## config.mk

```make
export PLATFORM = asap7
export DESIGN_NAME = gshare_predictor
export DESIGN_NICKNAME = d
export VERILOG_FILES = /design/src/rtl/gshare_pkg.sv /design/src/rtl/gshare_predictor.sv
export SDC_FILE = /design/constraint.sdc
export NUM_CORES = 1
export LEC_CHECK = 0
export ABC_AREA = 1
export CORE_MARGIN = 0.5
export CORE_UTILIZATION = 60
export CORNER = BC
export DETAILED_ROUTE_END_ITERATION = 12
export DONT_BUFFER_PORTS = 1
export HOLD_SLACK_MARGIN = 2.0
export PLACE_DENSITY_LB_ADDON = 0.05
export SYNTH_ARGS = -nofsm -noshare
export SYNTH_HDL_FRONTEND = slang
export SYNTH_SLANG_ARGS = --single-unit
```

## constraint.sdc

```tcl
# times in ps, capacitances in fF
create_clock -name clk -period 320 [get_ports clk]
set_clock_uncertainty 20 [all_clocks]
set_input_delay 64 -clock clk [delete_from_list [all_inputs] [get_ports clk]]
set_output_delay 64 -clock clk [all_outputs]
set_load 1 [all_outputs]
```

## src/rtl/gshare_pkg.sv

```systemverilog
// gshare_pkg: shared helpers for the gshare branch direction predictor.
//   cnt_ext_t     : counter container wide enough for the largest legal
//                   CNT_WIDTH (4); callers zero-extend into it and
//                   truncate the result back to their own width.
//   counter_init  : weakly-not-taken reset value, 2^(w-1)-1.
//   sat_inc       : saturating increment, clamps at 2^w-1.
//   sat_dec       : saturating decrement, clamps at 0.
//   gshare_index  : pc[..:2] XOR zero-extended history, masked to
//                   pht_width bits.
package gshare_pkg;

    localparam int CNT_WIDTH_MAX = 4;

    typedef logic [CNT_WIDTH_MAX-1:0] cnt_ext_t;

    function automatic cnt_ext_t counter_init(input int cnt_width);
        return cnt_ext_t'((1 << (cnt_width - 1)) - 1);
    endfunction

    function automatic cnt_ext_t sat_inc(input cnt_ext_t cnt, input int cnt_width);
        cnt_ext_t max_val;
        max_val = cnt_ext_t'((1 << cnt_width) - 1);
        return (cnt >= max_val) ? max_val : cnt + cnt_ext_t'(1);
    endfunction

    function automatic cnt_ext_t sat_dec(input cnt_ext_t cnt, input int cnt_width);
        cnt_ext_t ret;
        // Width is carried for symmetry with sat_inc; the floor is always 0.
        ret = (cnt == '0) ? '0 : cnt - cnt_ext_t'(1);
        if (cnt_width < 1) ret = '0;
        return ret;
    endfunction

    // History arrives already zero-extended to 32 bits by the caller.
    function automatic logic [31:0] gshare_index(input logic [31:0] pc,
                                                 input logic [31:0] hist,
                                                 input int          pht_width);
        logic [31:0] mask;
        mask = (32'd1 << pht_width) - 32'd1;
        return ((pc >> 2) ^ hist) & mask;
    endfunction

endpackage

```

## src/rtl/gshare_predictor.sv

```systemverilog
// gshare_predictor: gshare branch direction predictor.
// A table of 2^PHT_WIDTH saturating counters is indexed by
// pc[PHT_WIDTH+1:2] XOR a speculative global history register (ghr).
// Queries return the predicted direction and the history used one cycle
// later; resolved branches train the table and, on a misprediction,
// rebuild the ghr from the history carried with the branch.
// Ports:
//   clk, rst          : clock, synchronous active-high reset
//   rdy               : global ready; low freezes all state and outputs
//   query, query_pc   : prediction request from ifetch
//   predict_result    : registered prediction, 1 = taken
//   predict_ghr       : registered history used for that prediction
//   update, update_pc : branch resolution strobe and PC
//   update_ghr        : history snapshot that travelled with the branch
//   update_result     : actual outcome, 1 = taken
//   update_mispredict : with update, restores the ghr
module gshare_predictor
    import gshare_pkg::*;
#(
    parameter int PHT_WIDTH  = 6,
    parameter int HIST_WIDTH = 6,
    parameter int CNT_WIDTH  = 2
) (
    input  logic                  clk,
    input  logic                  rst,
    input  logic                  rdy,
    input  logic                  query,
    input  logic [31:0]           query_pc,
    output logic                  predict_result,
    output logic [HIST_WIDTH-1:0] predict_ghr,
    input  logic                  update,
    input  logic [31:0]           update_pc,
    input  logic [HIST_WIDTH-1:0] update_ghr,
    input  logic                  update_result,
    input  logic                  update_mispredict
);

    localparam int PHT_DEPTH = 1 << PHT_WIDTH;

    logic [CNT_WIDTH-1:0]  pht [PHT_DEPTH];
    logic [HIST_WIDTH-1:0] ghr;

    logic [PHT_WIDTH-1:0]  q_idx_p0;
    logic                  pred_bit_p0;
    logic [HIST_WIDTH-1:0] spec_ghr_p0;
    logic [PHT_WIDTH-1:0]  u_idx_p0;
    cnt_ext_t              u_cnt_ext_p0;
    logic [CNT_WIDTH-1:0]  u_cnt_next_p0;
    logic [HIST_WIDTH-1:0] rec_ghr_p0;
    logic [CNT_WIDTH-1:0]  cnt_reset_val;

    assign cnt_reset_val = CNT_WIDTH'(counter_init(CNT_WIDTH));

    // Stage p0: combinational index, read and counter update
    assign q_idx_p0     = PHT_WIDTH'(gshare_index(query_pc, 32'(ghr), PHT_WIDTH));
    assign pred_bit_p0  = pht[q_idx_p0][CNT_WIDTH-1];
    assign u_idx_p0     = PHT_WIDTH'(gshare_index(update_pc, 32'(update_ghr), PHT_WIDTH));
    assign u_cnt_ext_p0 = cnt_ext_t'(pht[u_idx_p0]);
    assign u_cnt_next_p0 = update_result ? CNT_WIDTH'(sat_inc(u_cnt_ext_p0, CNT_WIDTH))
                                         : CNT_WIDTH'(sat_dec(u_cnt_ext_p0, CNT_WIDTH));

    // A one-bit history has nothing to shift; it is just the newest bit.
    generate
        if (HIST_WIDTH == 1) begin : g_hist_one
            assign spec_ghr_p0 = pred_bit_p0;
            assign rec_ghr_p0  = update_result;
        end else begin : g_hist_wide
            assign spec_ghr_p0 = {ghr[HIST_WIDTH-2:0], pred_bit_p0};
            assign rec_ghr_p0  = {update_ghr[HIST_WIDTH-2:0], update_result};
        end
    endgenerate

    // Stage p1: table, history and output registers
    always_ff @(posedge clk) begin
        if (rst) begin
            for (int i = 0; i < PHT_DEPTH; i++) begin
                pht[i] <= cnt_reset_val;
            end
            ghr            <= '0;
            predict_result <= 1'b0;
            predict_ghr    <= '0;
        end else if (rdy) begin
            // Query reads the pre-edge counter and history, so a same-cycle
            // update or recovery never bypasses into the prediction.
            if (query) begin
                predict_result <= pred_bit_p0;
                predict_ghr    <= ghr;
            end
            if (update) begin
                pht[u_idx_p0] <= u_cnt_next_p0;
            end
            // Recovery wins over the speculative shift of a concurrent query.
            if (update && update_mispredict) begin
                ghr <= rec_ghr_p0;
            end else if (query) begin
                ghr <= spec_ghr_p0;
            end
        end
    end

endmodule

```

; Yosys cells after proc, flatten, opt, wreduce, memory -nomap -nowiden
; Memories as Yosys holds them, arrays and structs flattened.
; Cells that the tools add are included.
[classes]
n_reduce_logical = 6
bitwise_logic = 2
mux = 14
addsub = 2
order_cmp = 1
[op_table]
columns = operator, n
row1 = two-way mux 6 bit, 3
row2 = bitwise XOR 6 bit, 2
row3 = two-way mux 2 bit, 4
row4 = two-way mux 1 bit, 7
row5 = logical NOT 4 bit, 1
row6 = AND reduction 2 bit, 2
row7 = adder 2 x 1 -> 2 bit (second input constant), 1
row8 = >= comparator 2 bit (second input constant), 1
row9 = nonzero test 2 bit, 1
row10 = OR reduction 2 bit, 1
row11 = subtractor 2 x 1 -> 2 bit (second input constant), 1
row12 = logical AND 1 bit, 1
[totals]
output_inout_bits = 7
word_cells = 29
input_bits = 77
memories = 1
ff_bits = 13
mem_bits_rw = 128
[memory_table]
columns = name, depth, word_bits, rd, rd_ports_with_merged_regs, write_ports, line_no
row1 = pht, 64, 2, 2, 0, 64, gshare_predictor.sv:40  ; logic [CNT_WIDTH-1:0] pht [PHT_DEPTH];

; Logic depth before layout (Yosys ltp)
; Gate-level depths: netlist of run 1.
[depth]
ltp_word = 6
ltp_mapped = 15
depth_no_buf = 12

; Least setup slack after synthesis of run 1
; Ideal clock, no wire load.
[synth_timing]
kind = in2reg
from = input update_ghr[1]
to = memory pht[44][0]
t_arrival_ps = 272.6
path_slack_ps = 12.0
setup_time_ps = 15.4
required_ps = 284.6
cell_stages = 13
path_buffers = 3
path_cell_list = XOR2x2 > INVx4 > BUFx4f > OAI21x1 > AOI21x1 > OAI21x1 > NAND2x1 > NOR2x1 > NAND3x1 > OAI21x1 > BUFx6f > BUFx12f > AOI21x1
[synth_rtl]
columns = element, line_no
row1 = from (decl), gshare_predictor.sv:33  ; input logic [HIST_WIDTH-1:0] update_ghr,
row2 = to (decl), gshare_predictor.sv:40

; Worst setup path in the final report of run 1
[layout_timing]
from = register ghr[0]
to = register ghr[0]
[layout_between]
elab_chain_cells = 4
[layout_lines]
columns = element, line_no
row1 = from (decl), gshare_predictor.sv:41  ; logic [HIST_WIDTH-1:0] ghr;
row2 = from (signal assigned), gshare_predictor.sv:94  ; ghr <= rec_ghr_p0;
row3 = from (signal assigned), gshare_predictor.sv:96  ; ghr <= spec_ghr_p0;
row4 = bitwise XOR 6 bit, gshare_pkg.sv:40  ; return ((pc >> 2) ^ hist) & mask;
row5 = memory (64 x 2 bit), --
row6 = two-way mux 6 bit, gshare_predictor.sv:95  ; end else if (query) begin
row7 = two-way mux 6 bit, gshare_predictor.sv:93  ; if (update && update_mispredict) begin
; No other way between the ends. The select of a mux whose other input is x is not followed.
; A chain may end at the register's enable or synchronous reset.

==> flow_metrics.env, run 1 <==
export IMPL_status="complete, no violations"
export IMPL_netlist_area_um2=141
export IMPL_drt_m2_wl_um=1200
export IMPL_synth_most_common_cell="OAI21x1"
export IMPL_wirelength_um=3180
export IMPL_tightest_slew_ps=162
export IMPL_grt_overflow=0
export IMPL_crit_arrival_ps=312
export IMPL_grt_pass1_vias=9335
export IMPL_drc=0
export IMPL_syn_nets=1290
export IMPL_wl_m3_um=1610
export IMPL_postCtsSetupBuffers=0
export IMPL_dp_worst_setup_slack_ps=-3.21
export IMPL_end_kind="flop"
export IMPL_clock_sinks=141
export IMPL_yosysUniqueCellTypes=23
export IMPL_critPathKind="reg2reg"
export IMPL_rsz0062_at_grt="no"
export IMPL_areaGrowthSynthToFinish_pct=6.98
export IMPL_async_reset_ff_share_pct=0
export IMPL_clockBufferDepth=2
export IMPL_worstPathMaxFanout=15
export IMPL_drv_cap=0
export IMPL_initialDrtViolationCount=130
export IMPL_syn_inst=1213
export IMPL_io_pins=84
export IMPL_nets=1303
export IMPL_port_buffer_count=0
export IMPL_synthTopCellsByArea="DFFHQNx1 (29%), OAI21x1 (16%), AOI21x1 (14%)"
export IMPL_cts_inserted_buffers=17
export IMPL_setup_slack_ps=49.3
export IMPL_synthTopCellsByCount="OAI21x1 (198), AOI21x1 (165), INVx1 (157)"
export IMPL_cellPowerDensity_mw_per_mm2=13100
export IMPL_netlist_area_leader_share_pct=29.2
export IMPL_start_kind="flop"
export IMPL_floorplan_die_area_um2=267
export IMPL_num_fill_cells=1301
export IMPL_die_y_um=16.3
export IMPL_m4_length_um=303
export IMPL_n_antenna_cell=0
export IMPL_fin_crit_ps=271
export IMPL_drive_gt1_share_pct=18.7
export IMPL_drtAntennaViolNets=0
export IMPL_syn_area_per_cell_um2=0.116
export IMPL_cts_htree_levels=4
export IMPL_wl_per_cell_um=2.36
export IMPL_initial_utilization_pct=61.0
export IMPL_max_slew_margin_rel_pct=49.5
export IMPL_final_max_slew_violation_count=0
export IMPL_cts_tree="built"
export IMPL_grt_max_degree=45
export IMPL_clk_pin_slew_ps=13
export IMPL_insertion_delay_ps=65
export IMPL_fin_worst_hold_slack_ps=8.99
export IMPL_cts_root_buf="BUFx4"
export IMPL_dominantRegCellSynth="DFFHQNx1"
export IMPL_seq_area_frac_synth_pct=29.2
export IMPL_vias=10147
export IMPL_stdcell_count=1349
export IMPL_yosysTopAreaCell="DFFHQNx1"
export IMPL_synth_seq_cells=141
export IMPL_grt_first_pass_wirelength_um=4920
export IMPL_dr_pass1_iters=4
export IMPL_post_route_period_util_pct=84.6
export IMPL_required_ps=361
export IMPL_gr_usage_all_layers_pct=15.0
export IMPL_drt_vias_per_instance=7.52
export IMPL_gp_congestion=0.602
export IMPL_coreArea_um2=231
export IMPL_setup_violations=0
export IMPL_clock_fmax_mhz=3690
export IMPL_hold_violations=0
export IMPL_yosysWarningCount=1
export IMPL_die_w_um=16.3
export IMPL_post_cts_resized=0
export IMPL_hpwl_um=2180
export IMPL_hold_class="in2reg"
export IMPL_placed_cells=1315
export IMPL_rows=56
export IMPL_peakVddDrop_mv=5.94
export IMPL_p_leak_uw=0.0970
## what timing repair did
action / 4_1_cts / 5_1_grt
setup endpoints to repair: 0 / 0
hold buffers: 4 / 0
endpoints found under the hold margin: 46 / 0
## metrics by stage
stage          setup TNS, ps  power (uW)  instance area [um^2]  util, %
2_1_floorplan              0        1130                   141        -
3_3_place_gp           -2.04        1170                   144     62.3
3_5_place_dp           -46.2        1180                   144     62.3
4_1_cts                    0        1990                   151     65.3
5_1_grt                    0        2020                   151     65.3
6_report                   0        1980                   151     65.3
## critical path, cell delays in order, from the launching register on
cell and delay (ps):
DFFHQNx1 45, XOR2x2 39, BUFx6f 27, AND2x2 20, OAI21x1 9, NOR2x1 13, OAI21x1 14, AOI21x1 12
OAI21x1 12, NAND2x1 11, OAI21x1 11, AOI21x1 8, BUFx2 19
## per-layer routing
metal | GRT usage (%) | vias to the layer above | share of wire [%]
M5 | 2.38 | 0 | 1.7
M2 | 35.5 | 5587 | 38
M4 | 3.73 | 67 | 9.5
M7 | 0 | - | 0
M1 | - | 3972 | -
M3 | 31.2 | 521 | 51
M6 | 0 | 0 | 0
## kinds of logic after synthesis
family	share of synthesized area, %
simple gates	26.1
buf+inv	10.3
compound gates	33.0
xor+xnor	1.48
flops	29.2
## registers in the layout, indices dropped and copies added (netlist names)
name            count
pht               128
ghr                 6
predict_ghr         6
predict_result      1
## area by class of cell
cell class,count,area (um^2),share of cell area [%]
Multi-Input combinational cell,839,85.3,56.6
Sequential cell,141,41.1,27.3
Timing Repair Buffer,68,7.58,5.03
Inverter,159,7.01,4.65
Clock buffer,23,5.58,3.70
Tap cell,112,3.27,2.17
Clock inverter,7,0.889,0.590
## worst paths after layout
check / depth (start not counted) / from / slack [ps] / to
setup / recovery: 12 / ghr[0] / 49 / ghr[0]
hold / removal: 2 / rdy / 9 / ghr[1]
setup reg to reg: 12 / ghr[0] / 49 / ghr[0]
hold reg to reg: 1 / predict_ghr[5] / 17 / predict_ghr[5]
## cell usage in the layout, fill, tap and decap left out, drive strengths merged, types with 2 or more instances in the layout
cell / netlist / routed
AND2: 82 / 82
AND3: 94 / 94
AO21: 22 / 22
AOI21: 165 / 165
BUF: 74 / 91
DFFHQN: 141 / 141
INV: 159 / 165
NAND2: 63 / 63
NOR2: 137 / 137
OA21: 21 / 21
OAI21: 198 / 198
OR2: 14 / 14
OR3: 28 / 28
XNOR2: 2 / 2
XOR2: 11 / 11
## power by group
group | switching, uW | internal (uW) | total, uW
Sequential | 4.67 | 673 | 678
Clock | 298 | 519 | 817
Combinational | 331 | 155 | 487
(Power assumes the default switching activity.)
==> run 2, diff against run 1 <==
Settings changed: ABC_AREA 1 to 0.
Clock period 320 ps to 260 ps, I/O delays scaled along.
==> flow_metrics.env, run 2 <==
export IMPL_cellPowerDensity_mw_per_mm2=16800
export IMPL_mostFrequentLayoutCell="DFFHQNx1"
export IMPL_netlist_area_um2=126
export IMPL_fin_worst_hold_slack_ps=4.08
export IMPL_synth_seq_cells=141
export IMPL_coreArea_um2=206
export IMPL_p_leak_uw=0.105
export IMPL_end_kind="flop"
export IMPL_largest_register_ffs=128
export IMPL_placed_cells=1125
export IMPL_syn_area_per_cell_um2=0.127
export IMPL_required_ps=295
export IMPL_synth_most_common_cell="DFFHQNx1"
export IMPL_dr_pass1_iters=6
export IMPL_drv_cap=0
export IMPL_syn_inst=996
export IMPL_io_pins=84
export IMPL_fin_crit_ps=270
export IMPL_status="complete, but fails checks"
export IMPL_clk_pin_slew_ps=14
export IMPL_insertion_delay_ps=65
export IMPL_grt_first_pass_wirelength_um=4870
export IMPL_clock_fmax_mhz=3710
export IMPL_netlist_area_leader_share_pct=32.6
export IMPL_dominantRegCellSynth="DFFHQNx1"
export IMPL_grt_pass1_vias=8876
export IMPL_hold_class="in2reg"
export IMPL_drt_vias_per_instance=8.39
export IMPL_vias=9945
export IMPL_start_kind="input port"
export IMPL_clock_sinks=141
export IMPL_layout_common_cells="DFFHQNx1 (141), OA21x2 (129), NAND2x1 (125)"
export IMPL_seq_area_frac_synth_pct=32.6
export IMPL_gr_usage_all_layers_pct=16.4
export IMPL_async_reset_ff_share_pct=0
export IMPL_tightest_slew_ps=243
export IMPL_wl_per_cell_um=2.77
export IMPL_yosysWarningCount=1
export IMPL_rows=53
export IMPL_die_y_um=15.5
export IMPL_drc=0
export IMPL_peakVddDrop_mv=5.59
export IMPL_final_max_slew_violation_count=0
export IMPL_initial_utilization_pct=61.2
export IMPL_violations="setup timing"
export IMPL_power_uw=2390
export IMPL_yosysTopAreaCell="DFFHQNx1"
export IMPL_wirelength_um=3290
export IMPL_setup_violations=128
export IMPL_port_buffer_count=0
export IMPL_syn_nets=1073
export IMPL_synthTopCellsByCount="DFFHQNx1 (141), OA21x2 (129), NAND2x1 (127)"
export IMPL_die_w_um=15.5
export IMPL_synthTopCellsByArea="DFFHQNx1 (33%), OA21x2 (10%), NAND2x1 (8.8%)"
export IMPL_clockBufferDepth=2
export IMPL_stdcell_count=1186
export IMPL_nets=1144
export IMPL_drtAntennaViolNets=0
export IMPL_drive_gt1_share_pct=39.0
export IMPL_setup_tns_ps=-614
export IMPL_cts_inserted_buffers=17
export IMPL_cts_tree="built"
export IMPL_regMostFlops="pht"
export IMPL_rsz0062_at_grt="yes"
export IMPL_grt_max_degree=70
export IMPL_post_route_period_util_pct=104
export IMPL_areaGrowthSynthToFinish_pct=12.8
export IMPL_setup_slack_ps=-9.77
export IMPL_max_slew_margin_rel_pct=24.0
export IMPL_yosysUniqueCellTypes=34
export IMPL_hpwl_um=2280
export IMPL_grt_overflow=0
export IMPL_worstPathMaxFanout=17
export IMPL_hold_violations=0
export IMPL_n_antenna_cell=0
export IMPL_initialDrtViolationCount=301
export IMPL_critPathKind="in2reg"
export IMPL_gp_congestion=0.647
export IMPL_cts_root_buf="BUFx4"
export IMPL_crit_arrival_ps=305
export IMPL_reg_top3="pht: 128 flops, ghr: 6 flops, predict_ghr: 6 flops"
export IMPL_cts_htree_levels=4
export IMPL_floorplan_die_area_um2=240
[run 2: final timing paths]
path / startpoint / to / slack (ps) / cells after the start
max: update_ghr[2] / pht[40][1] / -10 / 9
min: rdy / ghr[0] / 4 / 4
max reg2reg: pht[3][0] / pht[40][1] / -6 / 9
min reg2reg: pht[59][0] / pht[59][0] / 26 / 2
[run 2: stage by stage]
step / utilization [%] / setup slack (ps) / instance area (um^2)
final: 69.0 / -9.77 / 142
after global routing: 69.0 / -10.7 / 142
after CTS: 68.7 / -2.29 / 142
after detailed placement: 64.6 / -69.6 / 133
after global placement: 64.6 / -66.6 / 133
after floorplan: - / -47.9 / 127
[run 2: metal layers]
layer  track usage, %  vias to the layer above  wire length (um)
M1                  -                     3632                 -
M5               3.57                        2                75
M3               33.4                      787              1640
M4               5.45                       72               457
M7                  0                        -                 0
M2               37.2                     5452              1120
M6                  0                        0                 3
[run 2: final cells by class]
cell class	instances	area (um^2)
well taps	106	3.09
fillers	1037	63.9
repair buffers	130	13.5
multi-input cells	656	72.9
clock inverters	10	1.44
flip-flops and latches	141	41.1
clock buffers	22	5.03
inverters	121	5.31
[run 2: repair_timing]
item / in CTS / in global routing
setup buffers: 3 / 4
cloned: 1 / 1
hold buffers: 20 / 0
hold endpoints to repair: 60 / 0
setup endpoints to repair: 71 / 130
pin swaps: 10 / 6
gates resized for setup: 2 / 5
[run 2: critical path, stage by stage]
cell,delay [ps]
XNOR2x1,27
AND2x4,31
OA211x2,30
OR4x1,29
AO22x1,23
OR4x1,30
MAJx3,33
BUFx6f,22
OA21x2,20
[run 2: kinds of logic after synthesis]
family                   after synthesis  synth area share [%]
adder cells (fa/ha/maj)                2                 0.208
buffers and inverters                200                  9.89
flip-flops                           141                  32.6
XOR/XNOR                              23                  2.95
AND/OR/NAND/NOR                      308                  24.4
AO/OA/AOI/OAI                        322                  30.0
[run 2: where the power goes]
part,total (uW),switching [uW],internal [uW]
Combinational,575,322,253
Clock,969,388,581
Sequential,843,10.6,832
Total,2390,721,1670
==> run 3, diff against run 2 <==
Settings changed: BUFFER_PORTS_ARGS set to -buffer_cell BUFx2_ASAP7_75t_R, DONT_BUFFER_PORTS 1 to unset.
==> flow_metrics.env, run 3 (same netlist as run 2, synthesis figures left out) <==
export IMPL_status="complete, but fails checks"
export IMPL_violations="setup timing"
export IMPL_drt_m2_wl_um=1110
export IMPL_timing_rr_end="pht[19][1]"
export IMPL_rrSetupSlack_ps=-16
export IMPL_n_antenna_cell=0
export IMPL_cts_tree="built"
export IMPL_peakVddDrop_mv=5.21
export IMPL_dp_worst_setup_slack_ps=-86.6
export IMPL_p_leak_uw=0.111
export IMPL_clockBufferDepth=2
export IMPL_clock_fmax_mhz=3440
export IMPL_fin_crit_ps=291
export IMPL_end_kind="flop"
export IMPL_rr_worst_depth=10
export IMPL_cp_common_cell="BUFx6f"
export IMPL_worstPathMaxFanout=6
export IMPL_grt_pass1_vias=9099
export IMPL_critical_path_cell_chain="BUFx12f, BUFx6f, XOR2x2, OR3x2, BUFx6f, OAI22x1, OR4x1, AO22x1, OR4x1, MAJx3, BUFx6f, BUFx12f, OA21x2"
export IMPL_grt_max_degree=75
export IMPL_power_share_combinational_pct=26.4
export IMPL_p_switching_uw=731
export IMPL_dr_pass1_iters=6
export IMPL_coreArea_um2=206
export IMPL_initialDrtViolationCount=247
export IMPL_top_layer="M5"
export IMPL_die_w_um=15.5
export IMPL_stdcell_count=1247
export IMPL_cts_inserted_buffers=17
export IMPL_mostFrequentLayoutCell="DFFHQNx1"
export IMPL_cp_endpoint="pht[19][1]"
export IMPL_gr_usage_all_layers_pct=17.0
export IMPL_areaGrowthSynthToFinish_pct=17.8
export IMPL_critPathKind="in2reg"
export IMPL_hpwl_um=2350
export IMPL_floorplan_die_area_um2=240
export IMPL_setup_slack_ps=-30.5
export IMPL_regMostFlops="pht"
export IMPL_wl_m3_um=1730
export IMPL_initial_utilization_pct=61.2
export IMPL_layout_common_cells="DFFHQNx1 (141), OA21x2 (129), NAND2x1 (126)"
export IMPL_cellPowerDensity_mw_per_mm2=16700
export IMPL_holdPathStages=3
export IMPL_critical_path_slowest_cell="MAJx3"
export IMPL_setup_violations=130
export IMPL_drt_vias_per_instance=8.24
export IMPL_drc=0
export IMPL_insertion_delay_ps=67
export IMPL_hold_violations=0
export IMPL_final_max_slew_violation_count=0
export IMPL_grt_overflow=0
export IMPL_setup_tns_ps=-2848
export IMPL_cp_startpoint="update_ghr[2]"
export IMPL_start_kind="input port"
export IMPL_largest_register_ffs=128
export IMPL_clock_sinks=141
export IMPL_m4_length_um=516
export IMPL_vias=10275
export IMPL_nets=1205
export IMPL_clkPwrFrac_pct=39.6
export IMPL_die_y_um=15.5
export IMPL_hold_class="in2reg"
export IMPL_rsz0062_at_grt="yes"
export IMPL_cts_root_buf="BUFx4"
export IMPL_fin_util_pct=72.1
export IMPL_wl_per_cell_um=2.77
export IMPL_wirelength_um=3460
export IMPL_reg_top3="pht: 128 flops, ghr: 6 flops, predict_ghr: 6 flops"
export IMPL_crit_arrival_ps=324
export IMPL_gp_congestion=0.613
export IMPL_drv_cap=0
export IMPL_grt_first_pass_wirelength_um=5050
export IMPL_max_slew_margin_rel_pct=49.7
export IMPL_sw_frac_of_total_pct=29.5
export IMPL_p_int_uw=1750
export IMPL_required_ps=293
export IMPL_io_pins=84
export IMPL_post_route_period_util_pct=112
export IMPL_cts_htree_levels=4
export IMPL_drtAntennaViolNets=0
export IMPL_clk_pin_slew_ps=15
export IMPL_drive_gt1_share_pct=42.2
export IMPL_cpPeakStageDelay_ps=34
export IMPL_rr_startpoint="pht[6][0]"
export IMPL_tightest_slew_ps=161
export IMPL_rows=53
export IMPL_port_buffer_count=31
export IMPL_placed_cells=1182
export IMPL_pwr_share_seq_pct=34.0
run 3: changes by cell type in the layout (fill, tap and decap cells not counted), sizes merged:
cell | previous run | this run
AND2 | 17 | 18
CKINVDC | 2 | 0
NAND2 | 128 | 127
XNOR2 | 12 | 13
BUF | 152 | 214
run 3: critical path: cells and delay by family:
kind | cells | cell delay [ps]
AOI/OAI and AO/OA | 3 | 48
xor gates and xnor gates | 1 | 28
and+or+nand+nor | 3 | 82
buffers and inverters | 5 | 71
adders and majority gates | 1 | 34
run 3: repair_timing:
action	in CTS	in global routing
setup endpoints to repair	130	130
hold buffers	2	0
setup buffers	9	8
gates resized for setup	40	15
endpoints found under the hold margin	6	0
pin swaps	2	21
gates cloned	10	4
run 3: power by group through the flow:
stage | clock network [uW] | logic [uW] | registers, uW
floorplan | 0 | 457 | 870
global placement | 0 | 560 | 870
detailed placement | 0 | 563 | 870
CTS | 975 | 615 | 844
global route | 1000 | 665 | 843
finish | 980 | 653 | 843
run 3: cell type report:
class                      count  area, um^2
sequential                   141        41.1
tap                          106        3.09
clock inverter                 8       0.729
inverter                     121        5.31
multi-input combinational    657        73.0
clock buffer                  24        5.38
fill                        1044        57.6
timing repair buffer         190        20.1
run 3: routing by layer:
layer | track usage (%) | vias to the layer above
M7 | 0 | -
M6 | 0 | 0
M5 | 4.10 | 0
M4 | 3.49 | 95
M3 | 35.3 | 904
M2 | 39.7 | 5522
M1 | - | 3754
run 3: how the worst min path moves through the flow:
| stage | slack, ps | start | to |
|---|---|---|---|
| after floorplan | 23 | pht[28][0] | pht[28][0] |
| after global placement | 25 | pht[24][0] | pht[24][0] |
| after detailed placement | 25 | pht[47][0] | pht[47][0] |
| after CTS | 9 | query | ghr[2] |
| after global routing | 9 | query | ghr[2] |
| final | 10 | query | ghr[2] |
run 3: metrics by stage:
step           area, um^2  hold slack (ps)  total power [uW]
2_1_floorplan         127             23.4              1330
3_3_place_gp          138             24.7              1430
3_5_place_dp          138             25.2              1430
4_1_cts               147             8.74              2430
5_1_grt               149             9.06              2510
6_report              149             9.50              2480
